## config.mk

```make
export PLATFORM = asap7
export DESIGN_NAME = fraise_result_collector
export DESIGN_NICKNAME = d
export VERILOG_FILES = /design/src/rtl/fraise_result_collector.sv
export SDC_FILE = /design/constraint.sdc
export NUM_CORES = 1
export LEC_CHECK = 0
export BUFFER_PORTS_ARGS = -buffer_cell BUFx2_ASAP7_75t_R
export CAP_MARGIN = 10
export CORE_MARGIN = 3
export CORE_UTILIZATION = 54
export CORNER = BC
export DETAILED_ROUTE_END_ITERATION = 12
export HOLD_SLACK_MARGIN = 12.0
export PLACE_DENSITY_LB_ADDON = 0.08
export SLEW_MARGIN = 20
export SYNTH_ARGS = -nofsm -noshare
export SYNTH_HDL_FRONTEND = slang
export SYNTH_SLANG_ARGS = --single-unit
```

## constraint.sdc

```tcl
# times in ps, capacitances in fF
create_clock -name clk_i -period 700 [get_ports clk_i]
set_input_delay 70 -clock clk_i [delete_from_list [all_inputs] [get_ports clk_i]]
set_output_delay 70 -clock clk_i [all_outputs]
set_load 2 [all_outputs]
```

## src/rtl/fraise_result_collector.sv

```systemverilog
// Per-class ones counter over a programmable window, sequential argmax scan, then
// write-out of counts and winner. Optional sticky interrupt under FRAISE_RESULT_IRQ_EN.
module fraise_result_collector #(
    parameter int unsigned NumClasses = 4,
    parameter int unsigned CountWidth = 8,
    parameter int unsigned DataWidth  = 32,
    parameter int unsigned AddrWidth  = 32,
    localparam int unsigned ArgW      = (NumClasses > 1) ? $clog2(NumClasses) : 1
) (
    input  logic                  clk_i,
    input  logic                  reset_n,
    input  logic                  start_i,
    input  logic [CountWidth-1:0] window_len_i,
    input  logic [AddrWidth-1:0]  result_ptr_i,
    input  logic                  bit_valid_i,
    input  logic [NumClasses-1:0] bit_i,
    output logic                  wr_valid_o,
    input  logic                  wr_ready_i,
    output logic [AddrWidth-1:0]  wr_addr_o,
    output logic [DataWidth-1:0]  wr_data_o,
    output logic                  busy_o,
    output logic                  done_o,
    output logic [ArgW-1:0]       argmax_o
`ifdef FRAISE_RESULT_IRQ_EN
    ,
    input  logic                  irq_clr_i,
    output logic                  irq_o
`endif
);
    localparam int unsigned IdxW = $clog2(NumClasses + 1);

    typedef enum logic [1:0] {IDLE, ACCUM, ARGMAX, WRITE} state_e;

    state_e                 state_q, state_d;
    logic [CountWidth-1:0]  len_q, len_d;
    logic [AddrWidth-1:0]   ptr_q, ptr_d;
    logic [CountWidth-1:0]  cnt_q [NumClasses];
    logic [CountWidth-1:0]  cnt_d [NumClasses];
    logic [CountWidth-1:0]  samp_q, samp_d;
    logic [IdxW-1:0]        idx_q, idx_d;
    logic [ArgW-1:0]        best_q, best_d;
    logic [CountWidth-1:0]  best_val_q, best_val_d;
    logic [ArgW-1:0]        argmax_q, argmax_d;

    logic [ArgW-1:0]        cls;
    logic [CountWidth-1:0]  samp_inc;
    logic                   scan_last, write_last, better, accept;

    assign cls        = idx_q[ArgW-1:0];
    assign samp_inc   = samp_q + CountWidth'(1);
    assign scan_last  = (idx_q == IdxW'(NumClasses - 1));
    assign write_last = (idx_q == IdxW'(NumClasses));
    // Index 0 seeds the scan; strict compare keeps the lowest index on ties.
    assign better     = (idx_q == '0) || (cnt_q[cls] > best_val_q);
    assign accept     = (state_q == WRITE) && wr_ready_i;

    always_ff @(posedge clk_i or negedge reset_n) begin
        if (!reset_n) state_q <= IDLE;
        else          state_q <= state_d;
    end

    always_comb begin
        state_d = state_q;
        unique case (state_q)
            IDLE:    if (start_i) state_d = (window_len_i == '0) ? ARGMAX : ACCUM;
            ACCUM:   if (bit_valid_i && (samp_inc == len_q)) state_d = ARGMAX;
            ARGMAX:  if (scan_last) state_d = WRITE;
            WRITE:   if (accept && write_last) state_d = IDLE;
            default: state_d = IDLE;
        endcase
    end

    always_comb begin
        wr_valid_o = (state_q == WRITE);
        busy_o     = (state_q != IDLE);
        done_o     = accept && write_last;
        wr_addr_o  = '0;
        wr_data_o  = '0;
        if (state_q == WRITE) begin
            wr_addr_o = ptr_q + AddrWidth'({idx_q, 2'b00});
            wr_data_o = write_last ? DataWidth'(argmax_q) : DataWidth'(cnt_q[cls]);
        end
    end

    assign argmax_o = argmax_q;

    always_comb begin
        len_d      = len_q;
        ptr_d      = ptr_q;
        cnt_d      = cnt_q;
        samp_d     = samp_q;
        idx_d      = idx_q;
        best_d     = best_q;
        best_val_d = best_val_q;
        argmax_d   = argmax_q;
        unique case (state_q)
            IDLE: begin
                if (start_i) begin
                    len_d  = window_len_i;
                    ptr_d  = result_ptr_i;
                    cnt_d  = '{default: '0};
                    samp_d = '0;
                    idx_d  = '0;
                end
            end
            ACCUM: begin
                if (bit_valid_i) begin
                    samp_d = samp_inc;
                    for (int unsigned i = 0; i < NumClasses; i++) begin
                        if (bit_i[i] && (cnt_q[i] != '1)) cnt_d[i] = cnt_q[i] + CountWidth'(1);
                    end
                end
            end
            ARGMAX: begin
                if (better) begin
                    best_d     = cls;
                    best_val_d = cnt_q[cls];
                end
                if (scan_last) begin
                    argmax_d = better ? cls : best_q;
                    idx_d    = '0;
                end else begin
                    idx_d = idx_q + IdxW'(1);
                end
            end
            WRITE: begin
                if (wr_ready_i && !write_last) idx_d = idx_q + IdxW'(1);
            end
            default: ;
        endcase
    end

    always_ff @(posedge clk_i or negedge reset_n) begin
        if (!reset_n) begin
            len_q      <= '0;
            ptr_q      <= '0;
            cnt_q      <= '{default: '0};
            samp_q     <= '0;
            idx_q      <= '0;
            best_q     <= '0;
            best_val_q <= '0;
            argmax_q   <= '0;
        end else begin
            len_q      <= len_d;
            ptr_q      <= ptr_d;
            cnt_q      <= cnt_d;
            samp_q     <= samp_d;
            idx_q      <= idx_d;
            best_q     <= best_d;
            best_val_q <= best_val_d;
            argmax_q   <= argmax_d;
        end
    end

`ifdef FRAISE_RESULT_IRQ_EN
    logic irq_q, irq_d;

    always_comb begin
        irq_d = irq_q;
        if (done_o)    irq_d = 1'b1;
        if (irq_clr_i) irq_d = 1'b0;
    end

    always_ff @(posedge clk_i or negedge reset_n) begin
        if (!reset_n) irq_q <= 1'b0;
        else          irq_q <= irq_d;
    end

    assign irq_o = irq_q;
`endif

endmodule

```

## asap7_excerpts/config.mk

```make
# Some lines of asap7/config.mk
# The design's config.mk overrides what is set with ?=.
export DONT_USE_CELLS          = *x1p*_ASAP7* *xp*_ASAP7*
export DONT_USE_CELLS          += SDF* ICG*
export IO_PLACER_H             ?= M4
export IO_PLACER_V             ?= M5
export PLACE_DENSITY ?= 0.60
export MIN_ROUTING_LAYER       ?= M2
export MIN_CLK_ROUTING_LAYER   ?= M4
export MAX_ROUTING_LAYER       ?= M7
```

## asap7_excerpts/tech.lef

```lef
# Some lines of asap7/lef/asap7_tech_1x_201209.lef
LAYER M2
  TYPE ROUTING ;
  DIRECTION HORIZONTAL ;
  WIDTH 0.018 ;
  PITCH 0.045 0.036 ;
END M2
LAYER M3
  TYPE ROUTING ;
  DIRECTION VERTICAL ;
  PITCH 0.036 ;
  WIDTH 0.018 ;
END M3
LAYER M4
  TYPE ROUTING ;
  DIRECTION HORIZONTAL ;
  PITCH 0.048 ;
  WIDTH 0.024 ;
END M4
LAYER M5
  TYPE ROUTING ;
  DIRECTION VERTICAL ;
  PITCH 0.048 ;
  WIDTH 0.024 ;
END M5
LAYER M6
  TYPE ROUTING ;
  DIRECTION HORIZONTAL ;
  PITCH 0.064 ;
  WIDTH 0.032 ;
END M6
LAYER M7
  TYPE ROUTING ;
  DIRECTION VERTICAL ;
  PITCH 0.064 ;
  WIDTH 0.032 ;
  TYPE ROUTING ;
  DIRECTION VERTICAL ;
END M7
# Some lines of asap7/lef/asap7sc7p5t_28_R_1x_220121a.lef
SITE asap7sc7p5t
  CLASS CORE ;
  SIZE 0.054 BY 0.270 ;
END asap7sc7p5t
```

## asap7_excerpts/setRC.tcl

```tcl
# Some lines of asap7/setRC.tcl
# Resistance in kohm and capacitance in fF, per um of wire. Final timing uses extracted values instead.
set_layer_rc -layer M2 -resistance 4.62311E-02 -capacitance 1.84542E-01
set_layer_rc -layer M3 -resistance 3.63251E-02 -capacitance 1.53955E-01
set_layer_rc -layer M4 -resistance 2.03083E-02 -capacitance 1.89434E-01
set_layer_rc -layer M5 -resistance 1.93005E-02 -capacitance 1.71593E-01
set_layer_rc -layer M6 -resistance 1.18619E-02 -capacitance 1.76146E-01
set_layer_rc -layer M7 -resistance 1.25311E-02 -capacitance 1.47030E-01
set_wire_rc -signal -resistance 3.23151E-02 -capacitance 1.73323E-01
set_wire_rc -clock -resistance 5.13971E-02 -capacitance 1.44549E-01
```

## asap7_excerpts/cells.lib

```liberty
/* Excerpt of the cell library that the flow read, with its values unchanged. It holds, for a
   selection of cell families, the type with the most instances after synthesis (run 1). It also
   covers part of the worst setup path after layout (run 1). Delay tables are given for some arcs of
   that path, cut to the rows and columns near its slews and loads. Where several tables fit an
   arc's edges, the slowest sets its delay; tables that set no delay on this path are left out. The
   other tables are samples, cut to their first index points. All files have the units and
   conditions of the first. Everything else is left out. */
/* asap7/lib/NLDM/asap7sc7p5t_AO_RVT_FF_nldm_211120.lib.gz */
library (asap7sc7p5t_AO_RVT_FF_nldm_211120) {
  delay_model : table_lookup;
  capacitive_load_unit (1,ff);
  leakage_power_unit : "1pW";
  time_unit : "1ps";
  voltage_unit : "1V";
  nom_temperature : 0;
  nom_voltage : 0.77;
  operating_conditions (PVT_0P77V_0C) {
    process : 1;
    temperature : 0;
    voltage : 0.77;
  }
  power_lut_template (power_template_7x7_x1) {
    variable_1 : input_transition_time;
    variable_2 : total_output_net_capacitance;
  }
  cell (AO21x1_ASAP7_75t_R) {
    area : 0.08748;
    leakage_power () {
      value : 82.0151;
    }
    pin (Y) {
      direction : output;
      function : "(A1 * A2) + (B)";
      internal_power () {
        related_pin : "B";
        when : "(!A1 * !A2)";
        rise_power (power_template_7x7_x1) {
          index_1 ("5, 10");
          index_2 ("0.72, 1.44");
          values ( \
            "0.124563, 0.130423", \
            "0.118582, 0.123404" \
          );
        }
      }
    }
    pin (A1) {
      direction : input;
      capacitance : 0.620008;
    }
    pin (A2) {
      direction : input;
      capacitance : 0.634173;
    }
    pin (B) {
      direction : input;
      capacitance : 0.634463;
    }
  }
}
/* asap7/lib/NLDM/asap7sc7p5t_INVBUF_RVT_FF_nldm_220122.lib.gz */
library (asap7sc7p5t_INVBUF_RVT_FF_nldm_211120) {
  lu_table_template (delay_template_7x7_x1) {
    variable_1 : input_net_transition;
    variable_2 : total_output_net_capacitance;
  }
  cell (BUFx3_ASAP7_75t_R) {
    area : 0.08748;
    pin (Y) {
      direction : output;
      function : "A";
      timing () {
        related_pin : "A";
        timing_sense : positive_unate;
        timing_type : combinational;
        cell_fall (delay_template_7x7_x1) {
          index_1 ("10, 20, 40");
          index_2 ("11.52, 23.04, 46.08");
          values ( \
            "22.91, 31.9999, 49.9048", \
            "26.0084, 35.091, 52.977", \
            "30.9357, 40.0614, 57.9568" \
          );
        }
      }
    }
    pin (A) {
      direction : input;
      capacitance : 0.693513;
    }
  }
  cell (INVx1_ASAP7_75t_R) {
    area : 0.04374;
    leakage_power () {
      value : 32.6162;
    }
    pin (Y) {
      direction : output;
      function : "!A";
    }
    pin (A) {
      direction : input;
      capacitance : 0.683716;
    }
  }
}
/* asap7/lib/NLDM/asap7sc7p5t_OA_RVT_FF_nldm_211120.lib.gz */
library (asap7sc7p5t_OA_RVT_FF_nldm_211120) {
  lu_table_template (delay_template_7x7_x1) {
    variable_1 : input_net_transition;
    variable_2 : total_output_net_capacitance;
  }
  cell (OA22x2_ASAP7_75t_R) {
    area : 0.1458;
    pin (Y) {
      direction : output;
      function : "(A1 * B1) + (A1 * B2) + (A2 * B1) + (A2 * B2)";
      timing () {
        related_pin : "B1";
        timing_sense : positive_unate;
        timing_type : combinational;
        when : "(A1 * A2 * !B2)";
        cell_fall (delay_template_7x7_x1) {
          index_1 ("5, 10, 20, 40, 80");
          index_2 ("1.44, 2.88, 5.76, 11.52");
          values ( \
            "18.8804, 21.3939, 25.5482, 32.7904", \
            "20.0223, 22.5386, 26.6969, 33.966", \
            "22.3769, 24.8718, 28.9716, 36.2842", \
            "26.3555, 28.9164, 33.1146, 40.4183", \
            "32.3493, 35.0336, 39.3669, 46.7857" \
          );
        }
      }
    }
    pin (A1) {
      direction : input;
      capacitance : 0.610814;
    }
    pin (A2) {
      direction : input;
      capacitance : 0.649591;
    }
    pin (B1) {
      direction : input;
      capacitance : 0.563203;
    }
    pin (B2) {
      direction : input;
      capacitance : 0.618206;
    }
  }
}
/* asap7/lib/NLDM/asap7sc7p5t_SIMPLE_RVT_FF_nldm_211120.lib.gz */
library (asap7sc7p5t_SIMPLE_RVT_FF_nldm_250407) {
  lu_table_template (delay_template_7x7) {
    variable_1 : input_net_transition;
    variable_2 : total_output_net_capacitance;
  }
  cell (AND2x2_ASAP7_75t_R) {
    area : 0.08748;
    pin (Y) {
      direction : output;
      function : "(A * B)";
      timing () {
        related_pin : "B";
        timing_sense : positive_unate;
        timing_type : combinational;
        cell_rise (delay_template_7x7) {
          index_1 ("5, 10");
          index_2 ("1.44, 2.88");
          values ( \
            "14.5526, 17.064", \
            "16.0074, 18.5079" \
          );
        }
      }
    }
    pin (A) {
      direction : input;
      capacitance : 0.565527;
    }
    pin (B) {
      direction : input;
      capacitance : 0.577011;
    }
  }
  cell (OR3x2_ASAP7_75t_R) {
    area : 0.10206;
    pin (Y) {
      direction : output;
      function : "(A) + (B) + (C)";
      timing () {
        related_pin : "A";
        timing_sense : positive_unate;
        timing_type : combinational;
        cell_fall (delay_template_7x7) {
          index_1 ("5, 10, 20, 40");
          index_2 ("2.88, 5.76");
          values ( \
            "25.6574, 30.3851", \
            "26.8677, 31.597", \
            "29.7121, 34.4338", \
            "35.246, 39.9826" \
          );
        }
      }
    }
    pin (A) {
      direction : input;
      capacitance : 0.654571;
    }
    pin (B) {
      direction : input;
      capacitance : 0.613134;
    }
    pin (C) {
      direction : input;
      capacitance : 0.643408;
    }
  }
  cell (XOR2x2_ASAP7_75t_R) {
    area : 0.16038;
    pin (Y) {
      direction : output;
      function : "(A * !B) + (!A * B)";
      timing () {
        related_pin : "B";
        timing_sense : non_unate;
        timing_type : combinational;
        cell_rise (delay_template_7x7) {
          index_1 ("20, 40, 80");
          index_2 ("1.44, 2.88");
          values ( \
            "28.3523, 30.9757", \
            "32.7811, 35.3928", \
            "39.2371, 41.8523" \
          );
        }
      }
    }
    pin (A) {
      direction : input;
      capacitance : 0.995826;
    }
    pin (B) {
      direction : input;
      capacitance : 1.08174;
    }
  }
}
/* asap7/lib/NLDM/asap7sc7p5t_SEQ_RVT_FF_nldm_220123.lib */
library (asap7sc7p5t_SEQ_RVT_FF_nldm_220123) {
  power_lut_template (passive_power_template_7x1) {
    variable_1 : input_transition_time;
  }
  cell (DFFASRHQNx1_ASAP7_75t_R) {
    area : 0.37908;
    leakage_power () {
      value : 190.671;
    }
    pin (QN) {
      direction : output;
      function : "IQN";
    }
    pin (CLK) {
      direction : input;
      capacitance : 0.503152;
      internal_power () {
        when : "(!D * !RESETN * !SETN * !QN)";
        rise_power (passive_power_template_7x1) {
          index_1 ("5, 10");
          values ( \
            "0.3345, 0.32966" \
          );
        }
      }
    }
    pin (D) {
      direction : input;
      capacitance : 0.623429;
    }
    pin (RESETN) {
      direction : input;
      capacitance : 0.802909;
    }
    pin (SETN) {
      direction : input;
      capacitance : 1.16446;
    }
    ff (IQN,IQNN) {
      clear : "!SETN";
      clocked_on : "CLK";
      next_state : "!D";
      preset : "!RESETN";
    }
  }
}
```

* Cells and area after synthesis (run 1), for the excerpt's cell types *
instances and area
  library cell                   number  area of all instances (sq um)
  DFFASRHQNx1                    97      36.771
  AO21x1                         91      7.961
  INVx1                          57      2.493
  AND2x2                         36      3.149
  XOR2x2                         14      2.245
  BUFx3                          4       0.350
  OA22x2                         3       0.437
  OR3x2                          1       0.102
  types not in the excerpt (33)  453     48.814
  all cells                      756     102.322

* Slew, load and delay along the final worst setup path (run 1) *
Loads are pin plus wire capacitance. Wire resistance can move a delay away from a plain table lookup.

launch
  path type = register to output
  clock arrival at the launching flip-flop = 51.0 ps

arc by arc
  library cell  timing arc  edge in and out  wire delay to the input (ps)  slew at the input (ps)  fanout  load capacitance (fF)  cell delay (ps)  output arrival (ps)
  DFFASRHQNx1   CLK -> QN   rise -> fall     0.0                           24.3                    1       0.73                   41.8             92.7
  BUFx3         A -> Y      fall -> fall     0.0                           14.1                    38      34.75                  38.6             131.3
  OA22x2        B1 -> Y     fall -> fall     1.8                           67.4                    1       0.72                   29.1             162.3
  OA22x2        B1 -> Y     fall -> fall     0.1                           8.7                     3       3.08                   22.4             184.7
  OR3x2         A -> Y      fall -> fall     0.4                           13.6                    5       4.85                   30.5             215.6
  OR4x1         C -> Y      fall -> fall     1.2                           20.7                    8       7.06                   45.9             262.8
  OR4x1         B -> Y      fall -> fall     1.0                           43.2                    10      9.36                   54.7             318.5
  XOR2x2        B -> Y      fall -> rise     2.1                           56.4                    1       0.59                   33.9             354.4
  AND2x2        B -> Y      rise -> rise     0.0                           7.4                     1       0.68                   13.9             368.4
  BUFx2         A -> Y      rise -> rise     0.1                           9.6                     1       2.41                   15.7             384.1

at the end point
  arrival time = 384.4 ps
  required time = 630.0 ps
  setup slack = 245.6 ps

==> impl_results.md, run 1 <==
* Rows at 50
* Critical path arrival at 384 ps
* Die area at 390.7 µm²
* First-pass GRT wire length at 3555 µm
* Ys Warns at 1
* Routed length per placed instance at 2.289 µm
* Combinational power share at 62.8%
* CTS buffer count at 9
* Crit path capture type: output port
* Clock network power share at 8.0%
* First-pass DRT Iterations at 4
* Top cells by area, synth: DFFASRHQNx1, AO21x1, NOR2x1
* Length of routed M4 wiring at 247 µm
* Buffer depth of the longest clock path at 2
* Adder-Cell Fraction of Synth Area at 0.3277%
* Min setup slack post-route at 245.6 ps
* Combinational family with the most area after synthesis: compound AO/OA/AOI/OAI gates
* Ratio of cells with drive above 1 in the final layout at 32.43%
* Worst Skew at 5.623 ps
* Die Y at 19.77 µm
* Count of cell types in the netlist at 41
* Non-Filler Instances at 1022
* # setup viols final at 0
* M2 Usage GRT at 15.41%
* Unrepaired setup endpoints after global routing: no
* XOR/XNOR Fraction of Synth Area at 5.956%
* Root buf cell: BUFx4
* I/O pin cnt at 118
* Area fraction in compound gates after synthesis at 26.89%
* Post-DP HPWL at 1821 µm
* Worst slew margin at 43.01%
* Clk slew on worst S/H paths at 25 ps
* Crit path required time at 630 ps
* IR Drop Worst-Case VDD at 4041 µV
* Hold Fails Final Rpt at 0
* PortBufs at 93
* Switching Share at 44.34%
* Gpl congestion at 0.5653
* Setup WS pre-CTS at 304.6 ps
* Simple logic cell fraction of the synthesized area at 23.25%
* Largest area contributor in the netlist: DFFASRHQNx1
* Core area at 185.2 µm²
* Final Cycle Share at 64.92%
* Vias in the first global route at 6855
* Routed Antenna Nets at 0
* Setup TNS at 0 ps
* Pleak at 56.78 nW
* Post-Syn Area at 102.3 µm²
* Fill count at 1023
* Syn Area/Cell at 0.1353 µm²
* Worst skew pair latency at 52 ps
* Hold_sp: result_ptr_i[14]
* Die X at 19.77 µm
* Largest net degree at the start of global routing at 63
* GRT Resource Usage Total at 7.012%
* Starting Density at 55.26%
* Synth top area share at 35.94%
* DRC violations left at 0
* Hold Slack at 28.06 ps
* Sequential share of power at 29.2%
* M2 WL at 848 µm
* Sequential area share after synthesis at 35.94%
* Yosys reg bits at 97
* Sink Count at 97
* Min cycle time layout at 454.4 ps
* Nets at 967
* Critical Path Source: idx_q[1]
* Global route hottest layer: M2
* GRT Residual Overflow at 0
* Post-Place Cells at 1006
* H-tree depth reported by CTS at 3
* Pwr/cell area at 14270 nW/µm²
* Vias at 7516
* Count leader, synth: DFFASRHQNx1
* Reg2reg start: idx_q[0]
* M3 usage at 13.94%
* Via density at 7.354
* CP max FO at 38
* # hold bufs at CTS at 0
* Max_cap viols at 0
* DR iter-0 viols at 183
* Critical Setup Path Class: flop to output port
* Max Clock Freq at 2201 MHz
* Total wire length at 2339 µm
* Synthesis-to-layout area growth at 11.87%
* Setup bufs post-CTS at 0
* Slew @ Worst Pin at 182.4 ps
* Syn Inst Count at 756
* CTS tree: done
* Util after Layout at 61.82%
* Hold WC Path Type: input port to flop
* Outcome: completed
* Ant. Diodes at 0
* Post-cts sizing count at 0
* M4 Use GR at 2.262%
* M3 WL post-DR at 1122 µm
* Critical path startpoint category: flop
* Top post-synthesis cells by count: DFFASRHQNx1, AO21x1, INVx1
* Top_reg_cell synth: DFFASRHQNx1
* Async set-reset flop share out of synthesis at 100.0%
* Psw at 724.3 µW
* Final Max Slew Viols at 0
* Cell-internal power at 909.1 µW
## power groups by stage
stage,logic [mW],registers [mW],clock network [mW]
floorplan,0.937,0.445,0
global placement,1.01,0.480,0
detailed placement,1.03,0.482,0
CTS,1.03,0.476,0.133
global route,1.07,0.486,0.139
finish,1.03,0.477,0.131
## sequential cells by signal, indices dropped and copies added (netlist names)
register    count
cnt_q          32
ptr_q          32
best_val_q      8
len_q           8
samp_q          8
idx_q           3
argmax_o        2
best_q          2
state_q         2
## kinds of logic (layout without fill, tap and decap cells)
group / Yosys count / after routing
xor gates and xnor gates: 38 / 38
other: 2 / 121
DFF: 97 / 97
AOI/OAI and AO/OA: 233 / 233
adders and majority gates: 2 / 2
buffers and inverters: 122 / 169
and+or+nand+nor: 262 / 262
## critical path, stage by stage (launching register included)
cell	delay (ps)
DFFASRHQNx1	42
BUFx3	39
OA22x2	29
OA22x2	22
OR3x2	31
OR4x1	46
OR4x1	55
XOR2x2	34
AND2x2	14
BUFx2	16
## worst paths after layout
path | endpoint | slack [ps] | depth (start not counted)
worst max-delay path | wr_addr_o[23] | 246 | 9
worst min-delay path | ptr_q[14] | 28 | 2
worst max register to register | best_q[1] | 321 | 7
worst min register to register | cnt_q[6] | 41 | 1
max in group asynchronous | cnt_q[2] | 545 | 2
min in group asynchronous | ptr_q[14] | 29 | 1
## per-layer routing
layer,vias to the layer above,share of wire [%]
M7,-,0
M6,0,0
M5,2,5.1
M4,92,11
M3,454,48
M2,4164,36
M1,2804,-
## area by class of cell
type	instances	area (µm²)	area share [%]
repair buffers	96	7.042	6.152
tie cells	121	5.293	4.624
multi-input cells	535	57.75	50.45
clock buffers	10	1.152	1.006
clock inverters	6	1.050	0.9171
inverters	57	2.493	2.178
well taps	100	2.916	2.547
flip-flops and latches	97	36.77	32.12
## per-stage QoR
step	total power [mW]	area (µm²)
global placement	1.489	112.3
global route	1.693	114.5
CTS	1.636	114.5
floorplan	1.382	107.5
detailed placement	1.507	112.3
finish	1.633	114.5
## layout by cell type (no fill, tap or decap), types with 2 or more instances in the layout
cell type    count
XNOR2x2         24
OA31x2          12
AND3x2           2
BUFx4            9
AND5x1           3
BUFx2           93
AO31x2           3
OR4x1           19
OA211x2         30
OA21x2          21
AOI22x1          9
OAI22x1          2
TIEHIx1         97
AND2x2          36
AND3x1          33
OR5x1            3
BUFx3            3
XOR2x2          14
OAI21x1         28
AO21x1          91
NOR2x1          55
AND4x1           4
AO32x1           7
OA22x2           3
NAND2x1         45
OR2x2           26
TIELOx1         24
OR3x1           32
DFFASRHQNx1     97
AO22x1           3
INVx5            3
INVx1           57
AO211x2         10
AOI21x1         12
No activity file was read; power rests on OpenSTA's default activity.
==> run 2: changes to the inputs <==
- clock period: 700 -> 422 ps (I/O delays scaled with it)
==> run 2 against run 1 <==
  * Wire length fell by 0.34%
  * Sequential power rose by 66%
  * Design area rose by 3.6%
  * Utilization rose by 2.2 points
  * Final cell count rose by 5.2%
  * Clock power rose by 70%
  * First-iteration DRC count fell by 4.4%
  * Critical path type unchanged
==> impl_results.md, run 2 (synthesis gave the netlist of run 1 again) <==
* Outcome: completed
* Largest regs: cnt_q x32, ptr_q x32
* Critical Setup Path Class: flop to output port
* Routed Antenna Nets at 0
* Post-cts sizing count at 0
* # setup viols final at 0
* Critical path arrival at 356 ps
* Hold Fails Final Rpt at 0
* First-pass DRT Iterations at 4
* Critical Path Source: ptr_q[3]
* DR iter-0 viols at 175
* Root buf cell: BUFx4
* Worst slew margin at 18.10%
* Reg-to-reg setup timing slack at 81 ps
* Die area at 390.7 µm²
* DRC violations left at 0
* # hold bufs at CTS at 42
* Pwr/cell area at 22960 nW/µm²
* Critical path startpoint category: flop
* Crit path required time at 380 ps
* Worst Skew at 5.078 ps
* Via density at 7.193
* CTS tree: done
* CTS buffer count at 9
* Worst skew pair latency at 51 ps
* GRT Resource Usage Total at 6.932%
* Post-DP HPWL at 1842 µm
* Hold Slack at 14.77 ps
* Sink Count at 97
* Max_cap viols at 0
* Setup bufs post-CTS at 0
* Total wire length at 2331 µm
* Commonest non-fill, non-tap cell in the layout: BUFx2
* I/O pin cnt at 118
* Min setup slack post-route at 24.13 ps
* Worst Reg2Reg Path Length in Cells at 8
* Reg2reg start: idx_q[0]
* WHS Path Cells at 3
* Core area at 185.2 µm²
* Slew @ Worst Pin at 262.1 ps
* Min cycle time layout at 397.9 ps
* Final Cycle Share at 94.28%
* Routed length per placed instance at 2.168 µm
* Most frequent cells in the layout: BUFx2, DFFASRHQNx1, TIEHIx1, AO21x1, INVx1
* Clk slew on worst S/H paths at 24 ps
* Unrepaired setup endpoints after global routing: no
* Max Clock Freq at 2513 MHz
* CP max FO at 10
* Vias at 7732
* Die X at 19.77 µm
* Vias in the first global route at 6930
* Largest net degree at the start of global routing at 75
* Synthesis-to-layout area growth at 15.86%
* Die Y at 19.77 µm
* Ratio of cells with drive above 1 in the final layout at 36.10%
* Final Max Slew Viols at 0
* GRT Residual Overflow at 0
* Setup TNS at 0 ps
* Buffer depth of the longest clock path at 2
* Nets at 1020
* Setup crit end: wr_addr_o[23]
* Pleak at 59.33 nW
* Rows at 50
* First-pass GRT wire length at 3545 µm
* Starting Density at 55.26%
* IR Drop Worst-Case VDD at 6732 µV
* Crit path capture type: output port
* Setup WS pre-CTS at 83.26 ps
* Reg2reg end: best_val_q[1]
* Gpl congestion at 0.5758
* Hold WC Path Type: input port to flop
* Total power at 2.721 mW
* H-tree depth reported by CTS at 3
* Ant. Diodes at 0
* PortBufs at 93
* Util after Layout at 64.02%
==> run 2: layout make-up <==
cell class,count,area [µm²]
fill,988,66.62
multi-input combinational,535,57.75
sequential,97,36.77
timing repair buffer,149,11.01
tie,121,5.293
tap,100,2.916
inverter,57,2.493
clock buffer,11,1.385
clock inverter,5,0.9331
==> run 2: metrics by stage <==
step           cell area (µm²)  std cells
3_5_place_dp             112.6       1009
3_3_place_gp             112.6       1009
2_1_floorplan            107.5        875
4_1_cts                  118.0       1067
5_1_grt                  118.6       1075
6_report                 118.6       1075
==> run 2: worst min path at each step <==
stage / startpoint / to / slack [ps]
floorplan: reset_n / argmax_o[0] / 25
global placement: cnt_q[6] / cnt_q[6] / 40
detailed placement: cnt_q[4] / cnt_q[4] / 41
CTS: result_ptr_i[6] / ptr_q[6] / 12
global route: window_len_i[4] / len_q[4] / 12
finish: window_len_i[0] / len_q[0] / 15
==> run 2: routing by layer <==
metal | GRT usage [%] | share of wire, % | routed length, µm | vias to the layer above
M5 | 1.938 | 4.3 | 100 | 0
M1 | - | - | - | 2910
M4 | 2.072 | 9.7 | 225 | 92
M6 | 0 | 0 | 0 | 0
M2 | 15.21 | 37 | 864 | 4283
M3 | 14.36 | 49 | 1141 | 447
M7 | 0 | 0 | 0 | -
==> run 2: worst max-delay path, cell delays in order, from the launching register on <==
cell         delay [ps]
DFFASRHQNx1          58
OA22x2               27
OA22x2               22
OR3x2                30
OR4x1                46
OR4x1                56
XOR2x2               34
AND2x2               14
BUFx2                15
==> run 2: report_power, final <==
group / switching [mW] / internal, mW
Combinational: 0.825 / 0.883
Sequential: 0.238 / 0.552
Clock: 0.130 / 0.0933
==> run 3: changes to the inputs <==
- clock period: 422 -> 400 ps (I/O delays scaled with it)
==> run 3 against run 2 <==
  * Die area did not move
  * Clock power rose by 4%
  * Global-route usage rose by 0.18 points
==> impl_results.md, run 3 (synthesis gave the netlist of run 1 again) <==
* CTS buffer count at 9
* Critical path arrival at 346 ps
* Setup TNS at 0 ps
* Hold WC Path Type: input port to flop
* Synthesis-to-layout area growth at 17.85%
* Critical Setup Path Class: flop to output port
* Final Cycle Share at 96.40%
* Combinational power share at 62.9%
* Post-DP HPWL at 1838 µm
* M4 Use GR at 2.301%
* Most frequent cells in the layout: BUFx2, DFFASRHQNx1, TIEHIx1, AO21x1, INVx1
* M2 Usage GRT at 15.74%
* Setup WS pre-CTS at 63.62 ps
* CP max stage cell: DFFASRHQNx1
* Clock network power share at 8.1%
* DRC violations left at 0
* Critical path startpoint category: flop
* Worst slew margin at 42.79%
* Switching Share at 44.20%
* Worst Skew at 4.929 ps
* Sink Count at 97
* CP max FO at 10
* Root buf cell: BUFx4
* Slew @ Worst Pin at 183.1 ps
* Buf/Inv on CP at 1
* Min setup slack post-route at 14.39 ps
* Largest net degree at the start of global routing at 82
* Pleak at 60.37 nW
* Routed length per placed instance at 2.163 µm
* First-pass DRT Iterations at 4
* Via density at 7.121
* Ant. Diodes at 0
* Die area at 390.7 µm²
* Starting Density at 55.26%
* Outcome: completed
* Fill count at 994
* Routed Antenna Nets at 0
* Pwr/cell area at 23790 nW/µm²
* Crit path capture type: output port
* Largest regs: cnt_q x32, ptr_q x32
* CTS tree: done
* Cell-internal power at 1.601 mW
* Total wire length at 2375 µm
* Slowest Stage Delay on Critical Path at 58 ps
* First-pass GRT wire length at 3666 µm
* Worst skew pair latency at 53 ps
* Global route hottest layer: M2
* Clk slew on worst S/H paths at 24 ps
* GRT Resource Usage Total at 7.109%
* Min cycle time layout at 385.6 ps
* Rows at 50
* Buffer depth of the longest clock path at 2
* Unrepaired setup endpoints after global routing: no
* Vias at 7819
* Crit path required time at 360 ps
* IR Drop Worst-Case VDD at 7177 µV
* GRT Residual Overflow at 0
* CP cell instances: OA22x2, OA22x2, OR3x2, OR4x1, OR4x2, XOR2x2, AND2x2, BUFx2
* Sequential share of power at 29.0%
* M3 usage at 14.28%
* Commonest non-fill, non-tap cell in the layout: BUFx2
* Setup bufs post-CTS at 0
* Psw at 1.268 mW
* Core area at 185.2 µm²
* Final Max Slew Viols at 0
* Nets at 1043
* Hold Fails Final Rpt at 0
* Vias in the first global route at 7161
* Max Clock Freq at 2593 MHz
* Max_cap viols at 0
* Reg area at 36.77 µm²
* Most used cell, CP: OA22x2
* Die Y at 19.77 µm
* Hold Slack at 14.82 ps
* I/O pin cnt at 118
* Gpl congestion at 0.5482
* Die X at 19.77 µm
* Area of the multi-input gates at 57.77 µm²
* DR iter-0 viols at 207
* CP delay by family, top: simple AND/OR/NAND/NOR gates
* PortBufs at 93
* # setup viols final at 0
* Ratio of cells with drive above 1 in the final layout at 37.68%
* Util after Layout at 65.13%
* H-tree depth reported by CTS at 3
[run 3: area by class of cell]
cell class,instances,area share [%]
tie,121,4.389
clock buffer,10,0.9551
multi-input combinational,535,47.90
timing repair buffer,172,10.57
tap,100,2.418
inverter,57,2.067
sequential,97,30.49
clock inverter,6,1.209
[run 3: power by group through the flow]
stage | clock network, mW | registers, mW | logic, mW
after floorplan | 0 | 0.779 | 1.64
after global placement | 0 | 0.836 | 1.76
after detailed placement | 0 | 0.840 | 1.79
after CTS | 0.232 | 0.830 | 1.80
after global routing | 0.243 | 0.847 | 1.88
final | 0.231 | 0.833 | 1.80
[run 3: worst paths after layout]
| kind | startpoint | end | slack (ps) | cells after the start |
|---|---|---|---|---|
| setup / recovery | ptr_q[3] | wr_addr_o[23] | 14 | 8 |
| hold / removal | start_i | state_q[1] | 15 | 3 |
| setup reg to reg | idx_q[0] | best_q[1] | 55 | 8 |
| hold reg to reg | cnt_q[6] | cnt_q[6] | 42 | 1 |
| max in group asynchronous | reset_n | cnt_q[28] | 282 | 2 |
| min in group asynchronous | reset_n | ptr_q[18] | 18 | 1 |
[run 3: through the flow]
stage	power [mW]	area [µm²]	std cells
final	2.869	120.6	1098
after global placement	2.597	112.6	1009
after floorplan	2.419	107.5	875
after CTS	2.865	120.1	1092
after global routing	2.970	120.6	1098
after detailed placement	2.628	112.6	1009
[run 3: what timing repair did]
| action | in CTS | in global routing |
|---|---|---|
| gates resized for setup | 0 | 1 |
| hold buffers | 67 | 6 |
| endpoints found under the hold margin | 40 | 6 |
| endpoints found under the setup margin | 0 | 2 |
[run 3: worst register-to-register path: cells and delay by family, from the launching register on]
| family | cells | stage delay [ps] |
|---|---|---|
| compound gates | 4 | 130 |
| buf+inv | 2 | 61 |
| simple gates | 1 | 58 |
| flops | 1 | 50 |
| xor+xnor | 1 | 32 |
[run 3: per-layer routing]
| metal | share of wire [%] | up-vias | routed length [µm] |
|---|---|---|---|
| M3 | 48 | 458 | 1146 |
| M2 | 36 | 4309 | 864 |
| M5 | 5.2 | 2 | 123 |
| M4 | 10 | 94 | 240 |
| M1 | - | 2956 | - |
| M7 | 0 | - | 0 |
| M6 | 0 | 0 | 0 |
